### src/rtl/mmss_timer_pkg.sv
// Shared constants, select encodings and the run-state type for the mm:ss timer.
package mmss_timer_pkg;

    localparam int DIGIT_W      = 4;
    localparam int UNITS_MAX    = 9;
    localparam int SEC_TENS_MAX = 5;

    localparam logic [1:0] SEL_SEC_ONES = 2'b00;
    localparam logic [1:0] SEL_SEC_TENS = 2'b01;
    localparam logic [1:0] SEL_MIN_ONES = 2'b10;
    localparam logic [1:0] SEL_MIN_TENS = 2'b11;

    typedef enum logic {
        ST_STOP = 1'b0,
        ST_RUN  = 1'b1
    } run_state_t;

    function automatic logic [DIGIT_W-1:0] clamp_digit(input logic [DIGIT_W-1:0] val,
                                                       input logic [DIGIT_W-1:0] max);
        return (val > max) ? max : val;
    endfunction

endpackage

### src/rtl/mmss_timer_bcd_digit.sv
// One BCD display digit counting 0..MAX with inc/dec, clamped load and carry/borrow out.
module bcd_digit
    import mmss_timer_pkg::*;
#(
    parameter int MAX = 9
) (
    input  logic               clk_c,
    input  logic               reset_n_c,
    input  logic               inc,
    input  logic               dec,
    input  logic               load,
    input  logic [DIGIT_W-1:0] val,
    output logic [DIGIT_W-1:0] q,
    output logic               carry
);

    localparam logic [DIGIT_W-1:0] MAX_V = DIGIT_W'(MAX);

    // Asserted on the step that rolls MAX->0 (up) or 0->MAX (down).
    assign carry = (inc && (q == MAX_V)) || (dec && (q == '0));

    // NOTE: state registers use non-blocking assignments so every flop samples pre-edge values.
    always_ff @(posedge clk_c or negedge reset_n_c) begin
        if (!reset_n_c) begin
            q <= '0;
        end else if (load) begin
            q <= clamp_digit(val, MAX_V);
        end else if (inc) begin
            q <= (q == MAX_V) ? '0 : q + DIGIT_W'(1);
        end else if (dec) begin
            q <= (q == '0) ? MAX_V : q - DIGIT_W'(1);
        end
    end

endmodule

### src/rtl/mmss_timer.sv
// mm:ss up/down timer with BCD digits, prescaled tick and adjust mode.
// Optional lap display freeze is built when MMSS_TIMER_LAP_EN is defined.
module mmss_timer
    import mmss_timer_pkg::*;
#(
    parameter int MIN_TENS_MAX = 5,
    parameter int TICK_DIV     = 1
) (
    input  logic               clk_c,
    input  logic               reset_n_c,
    input  logic               tick_c,
    input  logic               pause_c,
    input  logic               adj_c,
    input  logic [1:0]         sel_c,
    input  logic [3:0]         num_c,
    input  logic               load_c,
    input  logic               dir_c,
`ifdef MMSS_TIMER_LAP_EN
    input  logic               lap_c,
`endif
    output logic [DIGIT_W-1:0] min_tens,
    output logic [DIGIT_W-1:0] min_ones,
    output logic [DIGIT_W-1:0] sec_tens,
    output logic [DIGIT_W-1:0] sec_ones,
    output logic               running,
    output logic               done,
    output logic               wrap
);

    localparam logic [7:0] TICK_LAST = 8'(TICK_DIV - 1);

    run_state_t         state_q, state_d;
    logic [7:0]         presc;
    logic               step, step_up, step_dn, expire, all_zero, load_acc;
    logic [DIGIT_W-1:0] so_q, st_q, mo_q, mt_q;
    logic               so_cy, st_cy, mo_cy, mt_cy;

    assign running  = (state_q == ST_RUN);
    assign load_acc = adj_c && load_c;
    assign all_zero = (so_q == '0) && (st_q == '0) && (mo_q == '0) && (mt_q == '0);
    assign step     = running && !adj_c && tick_c && (presc == TICK_LAST);
    assign step_up  = step && !dir_c;
    // A down step at 00:00 expires instead of borrowing, so the digits hold.
    assign step_dn  = step && dir_c && !all_zero;
    assign expire   = step && dir_c && all_zero;

    always_ff @(posedge clk_c or negedge reset_n_c) begin
        if (!reset_n_c) begin
            presc <= '0;
        end else if (!running) begin
            presc <= '0;
        end else if (tick_c && !adj_c) begin
            presc <= (presc == TICK_LAST) ? '0 : presc + 8'd1;
        end
    end

    always_ff @(posedge clk_c or negedge reset_n_c) begin
        if (!reset_n_c) state_q <= ST_STOP;
        else            state_q <= state_d;
    end

    // NOTE: assign every combinational output a default first so no latch is inferred.
    always_comb begin
        state_d = state_q;
        case (state_q)
            ST_STOP: if (!adj_c && pause_c) state_d = ST_RUN;
            ST_RUN:  if (adj_c || pause_c || expire) state_d = ST_STOP;
            default: state_d = ST_STOP;
        endcase
    end

    always_ff @(posedge clk_c or negedge reset_n_c) begin
        if (!reset_n_c) begin
            done <= 1'b0;
            wrap <= 1'b0;
        end else begin
            wrap <= mt_cy && !dir_c;
            if (expire)                           done <= 1'b1;
            else if (pause_c || load_acc || adj_c) done <= 1'b0;
        end
    end

    bcd_digit #(.MAX(UNITS_MAX)) u_sec_ones (
        .clk_c, .reset_n_c, .inc(step_up), .dec(step_dn),
        .load(load_acc && (sel_c == SEL_SEC_ONES)), .val(num_c), .q(so_q), .carry(so_cy)
    );
    bcd_digit #(.MAX(SEC_TENS_MAX)) u_sec_tens (
        .clk_c, .reset_n_c, .inc(so_cy && !dir_c), .dec(so_cy && dir_c),
        .load(load_acc && (sel_c == SEL_SEC_TENS)), .val(num_c), .q(st_q), .carry(st_cy)
    );
    bcd_digit #(.MAX(UNITS_MAX)) u_min_ones (
        .clk_c, .reset_n_c, .inc(st_cy && !dir_c), .dec(st_cy && dir_c),
        .load(load_acc && (sel_c == SEL_MIN_ONES)), .val(num_c), .q(mo_q), .carry(mo_cy)
    );
    bcd_digit #(.MAX(MIN_TENS_MAX)) u_min_tens (
        .clk_c, .reset_n_c, .inc(mo_cy && !dir_c), .dec(mo_cy && dir_c),
        .load(load_acc && (sel_c == SEL_MIN_TENS)), .val(num_c), .q(mt_q), .carry(mt_cy)
    );

`ifdef MMSS_TIMER_LAP_EN
    logic               frozen;
    logic [DIGIT_W-1:0] snap_mt, snap_mo, snap_st, snap_so;

    // The live count keeps running underneath; only the displayed digits are held.
    always_ff @(posedge clk_c or negedge reset_n_c) begin
        if (!reset_n_c) begin
            frozen  <= 1'b0;
            snap_mt <= '0;
            snap_mo <= '0;
            snap_st <= '0;
            snap_so <= '0;
        end else if (adj_c) begin
            frozen <= 1'b0;
        end else if (lap_c) begin
            frozen <= !frozen;
            if (!frozen) begin
                snap_mt <= mt_q;
                snap_mo <= mo_q;
                snap_st <= st_q;
                snap_so <= so_q;
            end
        end
    end

    assign min_tens = frozen ? snap_mt : mt_q;
    assign min_ones = frozen ? snap_mo : mo_q;
    assign sec_tens = frozen ? snap_st : st_q;
    assign sec_ones = frozen ? snap_so : so_q;
`else
    assign min_tens = mt_q;
    assign min_ones = mo_q;
    assign sec_tens = st_q;
    assign sec_ones = so_q;
`endif

endmodule

### config.mk
export PLATFORM = ihp-sg13g2
export DESIGN_NAME = mmss_timer
export DESIGN_NICKNAME = d
export VERILOG_FILES = /design/src/rtl/mmss_timer_pkg.sv /design/src/rtl/mmss_timer_bcd_digit.sv /design/src/rtl/mmss_timer.sv
export SDC_FILE = /design/constraint.sdc
export NUM_CORES = 1
export LEC_CHECK = 0
export BUFFER_PORTS_ARGS = -buffer_cell sg13g2_buf_2
export CORE_ASPECT_RATIO = 0.6
export CORE_MARGIN = 25
export CORE_UTILIZATION = 45
export CTS_CLUSTER_SIZE = 5
export DETAILED_ROUTE_END_ITERATION = 6
export PLACE_DENSITY_LB_ADDON = 0.08
export SLEW_MARGIN = 10
export SYNTH_ARGS = -nofsm -noshare
export SYNTH_HDL_FRONTEND = slang
export SYNTH_SLANG_ARGS = --single-unit
export TNS_END_PERCENT = 50
### constraint.sdc
create_clock -name clk_c -period 2 [get_ports clk_c]
set_clock_uncertainty 0.05 [all_clocks]
set_input_delay 0.5 -clock clk_c [delete_from_list [all_inputs] [get_ports clk_c]]
set_output_delay 0.5 -clock clk_c [all_outputs]
set_load 0.02 [all_outputs]
==> results of run 1 <==
[worst min path at each step]
stage	from	end
2_1_floorplan	presc[7]$_DFFE_PN0P_	presc[7]$_DFFE_PN0P_
3_3_place_gp	done$_DFFE_PN0P_	done$_DFFE_PN0P_
3_5_place_dp	done$_DFFE_PN0P_	done$_DFFE_PN0P_
4_1_cts	done$_DFFE_PN0P_	done$_DFFE_PN0P_
5_1_grt	done$_DFFE_PN0P_	done$_DFFE_PN0P_
6_report	done$_DFFE_PN0P_	done$_DFFE_PN0P_
[cell families after synthesis]
family,count (synthesis)
buf+inv,26
simple gates,161
flops,27
xor+xnor,15
mux,7
compound gates,40
[cell type report]
cell class                      count  area, µm²
Clock buffer                        5      72.58
Clock inverter                      1      5.443
Fill cell                         478       3837
Inverter                           12      65.32
Multi-Input combinational cell    223       2283
Sequential cell                    27       1323
Timing Repair Buffer               54      448.2
[cell usage in the layout (no fill, tap or decap), types with 12 or more instances in the layout]
| cell | synthesis | layout |
|---|---|---|
| sg13g2_buf_1 | 8 | 23 |
| sg13g2_buf_2 | 1 | 31 |
| sg13g2_dfrbpq_1 | 27 | 27 |
| sg13g2_inv_1 | 12 | 13 |
| sg13g2_nand2_1 | 27 | 27 |
| sg13g2_nand3_1 | 12 | 12 |
| sg13g2_nor2_1 | 20 | 20 |
| sg13g2_nor3_1 | 20 | 20 |
| sg13g2_nor4_1 | 14 | 14 |
| sg13g2_o21ai_1 | 19 | 19 |
| sg13g2_xnor2_1 | 12 | 12 |
[power breakdown]
part	total [W]	internal [W]	switching, W
clock	0.000215	0.0000943	0.000121
combinational	0.000457	0.000182	0.000276
sequential	0.000858	0.000805	0.0000532
[through the flow]
step	utilization (%)	setup slack (ns)
after global routing	52.24	0.02058
final	52.24	0.1642
after floorplan	-	0.2419
after global placement	51.26	0.05200
after CTS	52.24	0.1846
after detailed placement	51.26	-0.03531
[worst max-delay path, stage by stage]
cell,delay (ns)
sg13g2_buf_2,0.08
sg13g2_nand3b_1,0.27
sg13g2_nor4_1,0.28
sg13g2_nand3_1,0.32
sg13g2_nand2_1,0.17
sg13g2_o21ai_1,0.10
sg13g2_or3_1,0.15
[cells in the mapped netlist, drive strengths merged (5+ instances only)]
| library cell | number | area share (%) |
|---|---|---|
| o21ai | 19 | 4.5 |
| xnor2 | 12 | 4.6 |
| nor2b | 7 | 1.7 |
| or2 | 9 | 2.1 |
| nand2 | 28 | 5.4 |
| and3 | 5 | 1.7 |
| nand4 | 9 | 2.6 |
| buf | 14 | 3.9 |
| mux2 | 7 | 3.3 |
| nor4 | 17 | 5.7 |
| a21oi | 11 | 2.6 |
| dfrbpq | 27 | 35 |
| nor2 | 21 | 4.1 |
| nor3 | 20 | 4.8 |
| and2 | 11 | 2.6 |
| nand3 | 12 | 2.9 |
| nand2b | 8 | 1.9 |
| inv | 12 | 1.7 |
[per-layer routing]
layer	part of all wire, %	global-route usage (%)	routed length, µm
Metal5	0	0	0
Metal3	52	10.82	4510
Metal2	46	13.12	4067
Metal4	2.0	0	171
[state kept, by name (all words and copies together), names as in the netlist]
signal and flops:
presc 8, u_sec_ones.q 4, done 1, u_sec_tens.q 4, u_min_tens.q 4, u_min_ones.q 4, running 1, wrap 1
==> metrics.md, run 1 <==
| Metric | Value |
|---|---|
| Clk buf depth | `2` |
| # nets final | `between 300 and 400` |
| Inserted Clock Buffers | `5` |
| Post CTS Setup Buffer Count | `0` |
| Clock latency of the later-clocked register in the worst-skew pair | `about 0.2 ns` |
| Distinct cell type count of the synthesized netlist | `32` |
| Number of cell instances on the worst register-to-register path | `6` |
| Mapped cell area | `between 3000 and 4000 µm²` |
| Max_slew headroom | `~80%` |
| Combinational family with the most area after synthesis | `simple AND/OR/NAND/NOR gates` |
| Total track usage | `about 6%` |
| I/O pin count | `32` |
| Gp weighted congestion | `between 0.4 and 0.5` |
| Worst hold slack across all endpoints | `between 0.2 and 0.3 ns` |
| Placeable core region | `between 8000 and 9000 µm²` |
| Post-detailed-routing wire length | `between 8 and 9 mm` |
| Pins over their fanout limit | `0` |
| Post-Syn Instances | `approximately 280` |
| CP Max Fanout | `7` |
| Violation count after the first detailed-route iteration | `175` |
| Power density over the cells | `approximately 360 nW/µm²` |
| Setup repair after global routing missed its margin | `no` |
| Standby leakage power | `256.2 nW` |
| Average wire per standard cell | `27.17 µm` |
| Depth of the CTS H-tree | `2` |
| Largest vdd supply drop | `3.462 mV` |
| Crit path to | `u_min_ones.q[1]$_DFFE_PN0P_` |
| Class of the most critical hold timing path | `flip-flop to flip-flop` |
| Outcome | `completed` |
| Post-synthesis compound-gate area fraction | `between 10% and 20%` |
| Max Slew Vio Count | `0` |
| Clock transition time at the flip-flop clock pins of the worst setup and hold paths | `approximately 0.060 ns` |
| Sinks on the clock net | `27` |
| Clock tree from TritonCTS | `built` |
| Final hold viol count | `0` |
| Worst path required time | `slightly above 2 ns` |
| Count of warnings emitted by yosys | `1` |
| Multiplexer share of the synthesized area | `3.326%` |
| Inst Count DP | `316` |
| Setup CP Type | `input pin to flip-flop` |
| Slew at the pin closest to its max-slew limit | `between 0.5 and 0.6 ns` |
| Fraction of the mapped netlist area in simple logic gates | `about two fifths` |
| Number of instances resized during post-cts repair | `0` |
| Number of routed nets with antenna violations | `0` |
| Overflow left after global routing | `0` |
| Initial standard-cell utilization of the core | `47.54%` |
| Root buffer selected by CTS | `sg13g2_buf_4` |
| Number of hold-repair buffers added at the cts stage | `0` |
| Vertical die dimension | `121.4 µm` |
| Proportion of layout cells with a drive suffix above 1 | `between 10 and 15%` |
| Main synth FF type | `sg13g2_dfrbpq_1` |
| Synthesized Nets | `about 290` |
| First-pass GRT wire length | `approximately 14 mm` |
| Die span in x | `about 170 µm` |
| HPWL after detailed placement | `around 7.0 mm` |
| Max Clk Rate | `0.5447 GHz` |
| Power Total | `between 0.0015 and 0.002 W` |
| FF+latch count, synth | `27` |
| Startpoint type of the worst setup path | `input pin` |
| Tapcells | `0` |
| Number of global-route vias before repair | `2214` |
| Minimum clock period after layout | `1.836 ns` |
| Antenna violations before repair | `0` |
| Tcrit/Tclk final | `between 90% and 100%` |
| Post-route non-filler standard cell count | `~320` |
| Port Buf Inserts | `31` |
| Post-synthesis sequential area ratio | `between 30% and 40%` |
| Non-Filler Cell Area, Final | `4197 µm²` |
| Syn avg cell area | `roughly 14 µm²` |
| Largest net degree at the start of global routing | `9` |
| Number of remaining DRC errors | `0` |
| Ant diodes | `0` |
| Max_cap viols | `0` |
| Crit path arrival time | `1.88 ns` |
| Via total after detailed routing | `between 2000 and 2500` |
| Final setup fails | `0` |
| Die area | `20500 µm²` |
| Parity-gate share of the synthesized area counting xor and xnor cells | `under 10%` |
| Hold-critical path depth | `2` |
| Worst-case register-to-register setup slack | `roughly 0.27 ns` |
| Detailed-router iteration count before antenna repair | `4` |
| Reg-to-Reg End | `u_min_ones.q[1]$_DFFE_PN0P_` |
| Syn-to-layout area delta | `9.881%` |
| Placed Instance Area | `4119 µm²` |
| Via/cell ratio | `around 6.7` |
| Number of rows in the core area | `18` |
| Launch instance of the worst register-to-register path | `presc[4]$_DFFE_PN0P_` |
| Setup_tns | `0 ns` |
| Crit. End Element | `flip-flop` |
| Worst setup path startpoint | `adj_c` |
Power figures use the tool's default switching activity.
==> run 2, diff against run 1 <==
Settings changed: BUFFER_PORTS_ARGS -buffer_cell sg13g2_buf_2 to unset, DONT_BUFFER_PORTS set to 1.
==> run 2 against run 1 <==
Sequential share of layout area up 2.2 points; combinational power shrank 19%; first-iteration DRC count shrank 26%; wire length is 4.6% lower; critical endpoint is now u_sec_tens.q[2]$_DFFE_PN0P_.
==> metrics.md, run 2 (synthesis results as in run 1) <==
| Metric | Value |
|---|---|
| Startpoint type of the worst setup path | `flip-flop` |
| Via total after detailed routing | `2006` |
| Slew at the pin closest to its max-slew limit | `0.4374 ns` |
| Reg area | `about 1300 µm²` |
| Final hold viol count | `0` |
| Crit path arrival time | `1.70 ns` |
| Tapcells | `0` |
| Pins over their fanout limit | `0` |
| Post-detailed-routing wire length | `~8.3 mm` |
| Clock tree from TritonCTS | `built` |
| Delay-heaviest family, CP | `simple AND/OR/NAND/NOR gates` |
| Largest vdd supply drop | `about 4.4 mV` |
| CP Max Fanout | `8` |
| Tcrit/Tclk final | `a little over four fifths` |
| # nets final | `around 300` |
| Final setup fails | `0` |
| Number of remaining DRC errors | `0` |
| Max_slew headroom | `slightly above 80%` |
| Number of instances resized during post-cts repair | `0` |
| Inserted Clock Buffers | `5` |
| HPWL after detailed placement | `approximately 6.6 mm` |
| Sinks on the clock net | `27` |
| Die span in x | `168.9 µm` |
| Number of rows in the core area | `18` |
| Placement-stage worst setup slack | `0.1790 ns` |
| Initial standard-cell utilization of the core | `47.54%` |
| Max Slew Vio Count | `0` |
| Class of the most critical hold timing path | `input pin to flip-flop` |
| Vertical die dimension | `about 120 µm` |
| Number of global-route vias before repair | `roughly 2100` |
| Worst path required time | `between 2 and 2.5 ns` |
| Commonest non-fill, non-tap cells in the layout | `27 x sg13g2_nand2_1, 27 x sg13g2_dfrbpq_1, 24 x sg13g2_buf_1, 20 x sg13g2_nor3_1, 20 x sg13g2_nor2_1` |
| Max_cap viols | `0` |
| Crit path top cell by count | `sg13g2_buf_1` |
| Violation count after the first detailed-route iteration | `around 130` |
| Overflow left after global routing | `0` |
| Port Buf Inserts | `0` |
| Area occupied by multi-input gates | `approximately 2300 µm²` |
| Power density over the cells | `around 370 nW/µm²` |
| Depth of the CTS H-tree | `2` |
| Proportion of layout cells with a drive suffix above 1 | `3.425%` |
| Via/cell ratio | `between 6 and 7` |
| Total track usage | `about 5.8%` |
| Largest register FFs | `8` |
| Max Clk Rate | `a little under 0.6 GHz` |
| Detailed-router iteration count before antenna repair | `4` |
| Register name with the most flops | `presc` |
| First-pass GRT wire length | `approximately 13 mm` |
| Clock transition time at the flip-flop clock pins of the worst setup and hold paths | `0.05 ns` |
| Clk buf depth | `2` |
| Crit path buf inv count | `2` |
| Average wire per standard cell | `around 29 µm` |
| Delay contributed by the slowest stage of the critical path | `0.30 ns` |
| Ant diodes | `0` |
| Die area | `a little over 20000 µm²` |
| Setup CP Type | `flip-flop to flip-flop` |
| Root buffer selected by CTS | `sg13g2_buf_4` |
| Critical path cell sequence | `or4_1 -> buf_1 -> nor3_1 -> nand2_2 -> buf_1 -> and3_1 -> o21ai_1 -> nand4_1` |
| Outcome | `completed` |
| Standby leakage power | `roughly 270 nW` |
| I/O pin count | `32` |
| Gp weighted congestion | `0.4874` |
| Minimum clock period after layout | `between 1.5 and 2 ns` |
| Number of hold-repair buffers added at the cts stage | `0` |
| Largest net degree at the start of global routing | `28` |
| Post CTS Setup Buffer Count | `0` |
| Crit. End Element | `flip-flop` |
| Clock latency of the later-clocked register in the worst-skew pair | `~0.2 ns` |
| Placeable core region | `between 8000 and 9000 µm²` |
| FILL cells | `490` |
| Number of routed nets with antenna violations | `0` |
| Setup_tns | `0 ns` |
| Cell with the largest stage delay on the worst path | `sg13g2_or4_1` |
| Antenna violations before repair | `0` |
| Syn-to-layout area delta | `2.708%` |
| Post-route worst setup slack | `between 0.3 and 0.4 ns` |
| Setup repair after global routing missed its margin | `no` |
[run 2: report_power, final]
part,internal [W],switching [W]
clock,0.0000943,0.000122
sequential,0.000806,0.0000771
combinational,0.000145,0.000223
[run 2: through the flow]
stage	instances	utilization [%]	hold WS (ns)	total power [W]	instance area, µm²
floorplan	276	-	0.2797	0.001170	3819
global placement	286	47.85	0.3032	0.001262	3845
detailed placement	286	47.85	0.3082	0.001259	3845
CTS	292	48.83	0.2998	0.001476	3923
global route	292	48.83	0.2874	0.001556	3923
finish	292	48.83	0.3052	0.001467	3923
[run 2: worst paths after layout]
| kind | to | from | slack (ns) | cells past startpoint |
|---|---|---|---|---|
| worst max register to register | u_sec_tens.q[2]$_DFFE_PN0P_ | presc[4]$_DFFE_PN0P_ | 0.32 | 8 |
| worst min-delay path | running$_DFF_PN0_ | adj_c | 0.31 | 1 |
| worst max-delay path | u_sec_tens.q[2]$_DFFE_PN0P_ | presc[4]$_DFFE_PN0P_ | 0.32 | 8 |
| max in group asynchronous | u_min_tens.q[3]$_DFFE_PN0P_ | reset_n_c | 1.52 | 0 |
| worst min register to register | presc[7]$_DFFE_PN0P_ | presc[7]$_DFFE_PN0P_ | 0.31 | 2 |
| min in group asynchronous | u_sec_tens.q[3]$_DFFE_PN0P_ | reset_n_c | 0.35 | 0 |
[run 2: final cells by class]
type	instances	area share, %
flip-flops and latches	27	33.72
repair buffers	24	4.440
clock inverters	1	0.1388
inverters	12	1.665
multi-input cells	223	58.19
clock buffers	5	1.850
[run 2: per-layer routing]
layer	global-route usage [%]	vias up	routed length, µm
Metal5	0	-	0
Metal2	12.26	929	3602
Metal4	0	0	270
Metal1	-	1033	-
Metal3	10.89	44	4474
==> run 3, diff against run 2 <==
Clock period 2 ns to 1.5 ns, I/O delays scaled along.
==> run 3 against run 2 <==
Non-clock buffer count up 47; first-iteration DRC count down 11%; maximum frequency up 12%; register-to-register slack worse by 0.31 ns; worst hold slack worse by 0.12 ns; final cell count up 16%; worst setup slack worse by 0.31 ns; flip-flop and latch count unchanged; combinational power up 64%; sequential share of layout area down 3.7 points; largest power group unchanged.
==> metrics.md, run 3 (synthesis results as in run 1) <==
| Metric | Value |
|---|---|
| # nets final | `~350` |
| CP Max Fanout | `3` |
| Depth of the CTS H-tree | `2` |
| Number of rows in the core area | `18` |
| Setup repair after global routing missed its margin | `yes` |
| Relative contribution of the clock network to total power | `approximately 14%` |
| Clock transition time at the flip-flop clock pins of the worst setup and hold paths | `approximately 0.050 ns` |
| Standby leakage power | `241.7 nW` |
| Antenna violations before repair | `0` |
| Number of hold-repair buffers added at the cts stage | `0` |
| Vertical die dimension | `about 120 µm` |
| Number of remaining DRC errors | `0` |
| Part of the total power dissipated in combinational logic | `roughly 30%` |
| Syn-to-layout area delta | `15.39%` |
| Crit. End Element | `flip-flop` |
| Flop pwr share | `between 50% and 60%` |
| Violation count after the first detailed-route iteration | `115` |
| I/O pin count | `32` |
| Max_slew headroom | `roughly 88%` |
| Minimum clock period after layout | `roughly 1.5 ns` |
| Outcome | `completed` |
| First-pass GRT wire length | `about 14 mm` |
| Tcrit/Tclk final | `99.56%` |
| Power density over the cells | `458.7 nW/µm²` |
| Class of the most critical hold timing path | `input pin to flip-flop` |
| Switching power summed over all nets | `a little under 0.0006 W` |
| Proportion of layout cells with a drive suffix above 1 | `approximately a tenth` |
| Clock latency of the later-clocked register in the worst-skew pair | `0.20 ns` |
| Via/cell ratio | `about 6.4` |
| Commonest non-fill, non-tap cells in the layout | `60 x sg13g2_buf_1, 26 x sg13g2_nand2_1, 26 x sg13g2_dfrbpq_1, 20 x sg13g2_nor2_1, 19 x sg13g2_o21ai_1` |
| Clk buf depth | `2` |
| Register name with the most flops | `presc` |
| Gp weighted congestion | `0.4890` |
| Startpoint type of the worst setup path | `flip-flop` |
| Overflow left after global routing | `0` |
| Most common library cell in the layout ignoring fill and taps | `sg13g2_buf_1` |
| Average wire per standard cell | `25.75 µm` |
| Max Clk Rate | `between 0.6 and 0.7 GHz` |
| Final setup fails | `0` |
| Max_cap viols | `0` |
| Die span in x | `approximately 170 µm` |
| Final hold viol count | `0` |
| Number of routed nets with antenna violations | `0` |
| Max Slew Vio Count | `0` |
| Largest net degree at the start of global routing | `28` |
| Delay contributed by the slowest stage of the critical path | `roughly 0.25 ns` |
| Setup CP Type | `flip-flop to flip-flop` |
| Die area | `between 20000 and 25000 µm²` |
| Total track usage | `approximately 6.1%` |
| Worst path required time | `around 1.5 ns` |
| Largest vdd supply drop | `roughly 6.4 mV` |
| Post-detailed-routing wire length | `slightly below 9 mm` |
| Detailed-router iteration count before antenna repair | `4` |
| Placement-stage worst setup slack | `-0.06240 ns` |
| Inserted Clock Buffers | `5` |
| Pins over their fanout limit | `0` |
| Switch share | `29.19%` |
| Clock tree from TritonCTS | `built` |
| Crit path arrival time | `between 1.5 and 2 ns` |
| Power Total | `around 0.0020 W` |
| Port Buf Inserts | `0` |
| HPWL after detailed placement | `6.958 mm` |
| Via total after detailed routing | `~2200` |
| Critical path cell sequence | `or4_1 -> buf_2 -> nor4_2 -> and4_2 -> buf_1 -> nand4_1 -> mux2_1 -> nor2_2` |
| Slew at the pin closest to its max-slew limit | `0.3091 ns` |
| Largest register FFs | `8` |
| Cell with the largest stage delay on the worst path | `sg13g2_or4_1` |
| Number of global-route vias before repair | `~2300` |
| Ant diodes | `0` |
| Tapcells | `0` |
| Post-route worst setup slack | `between 0.006 and 0.007 ns` |
| Initial standard-cell utilization of the core | `a little under half` |
| Sinks on the clock net | `27` |
| Internal power | `0.001431 W` |
| Root buffer selected by CTS | `sg13g2_buf_4` |
| Placeable core region | `8034 µm²` |
[run 3: cell types whose count changed in the layout (fill, tap and decap cells not counted), moves of 3 or more]
cell           before  now
sg13g2_buf_4        5    8
sg13g2_nor4_2       3    8
sg13g2_nor4_1      14    9
sg13g2_nor3_2       0    3
sg13g2_buf_1       24   60
sg13g2_buf_2        0    7
sg13g2_nor3_1      20   17
[run 3: through the flow]
step / cells / utilization [%] / hold slack, ns / setup TNS [ns] / area, µm²
2_1_floorplan: 276 / - / 0.2797 / -0.1862 / 3832
3_3_place_gp: 323 / 51.60 / 0.3022 / -0.006008 / 4146
3_5_place_dp: 323 / 51.60 / 0.3037 / -0.1912 / 4146
4_1_cts: 331 / 53.12 / 0.1780 / 0 / 4267
5_1_grt: 339 / 54.86 / 0.1698 / -0.3040 / 4407
6_report: 339 / 54.86 / 0.1862 / 0 / 4407
[run 3: timing repair]
item / in CTS / in global routing
endpoints found under the setup margin: 4 / 16
gates resized for setup: 3 / 14
setup buffers: 2 / 8
endpoints found under the hold margin: 0 / 0
pin swaps: 2 / 11
[run 3: routing by layer]
layer / up-vias / global-route usage (%) / routed length (µm)
Metal2: 998 / 13.19 / 4048
Metal1: 1133 / - / -
Metal3: 40 / 11.28 / 4526
Metal5: - / 0 / 0
Metal4: 0 / 0 / 154
[run 3: power by group through the flow]
stage / Combinational, W / Clock, W / Sequential, W
6_report: 0.000605 / 0.000294 / 0.00112
5_1_grt: 0.000680 / 0.000333 / 0.00113
4_1_cts: 0.000597 / 0.000301 / 0.00112
3_5_place_dp: 0.000594 / 0 / 0.00113
3_3_place_gp: 0.000596 / 0 / 0.00113
2_1_floorplan: 0.000382 / 0 / 0.00118
[run 3: layout make-up]
cell class	count	area, µm²
timing repair buffer	71	566.1
clock inverter	1	5.443
fill	490	3627
clock buffer	5	72.58
multi-input combinational	223	2373
inverter	12	65.32
sequential	27	1325
[run 3: path summary, 6_finish.rpt]
kind,start,endpoint,slack [ns],cells past startpoint
max reg2reg,presc[3]$_DFFE_PN0P_,u_min_tens.q[3]$_DFFE_PN0P_,0.007,8
min reg2reg,presc[7]$_DFFE_PN0P_,presc[7]$_DFFE_PN0P_,0.31,2
max in group asynchronous,reset_n_c,wrap$_DFF_PN0_,1.15,0
max,presc[3]$_DFFE_PN0P_,u_min_tens.q[3]$_DFFE_PN0P_,0.007,8
min in group asynchronous,reset_n_c,u_sec_tens.q[0]$_DFFE_PN0P_,0.22,0
min,adj_c,running$_DFF_PN0_,0.19,1
[run 3: critical path, delay by kind of cell (launching register included)]
family	cells	cell delay (ns)
multiplexers	1	0.17
AND/OR/NAND/NOR	5	0.79
flip-flops	1	0.18
buffers and inverters	2	0.19
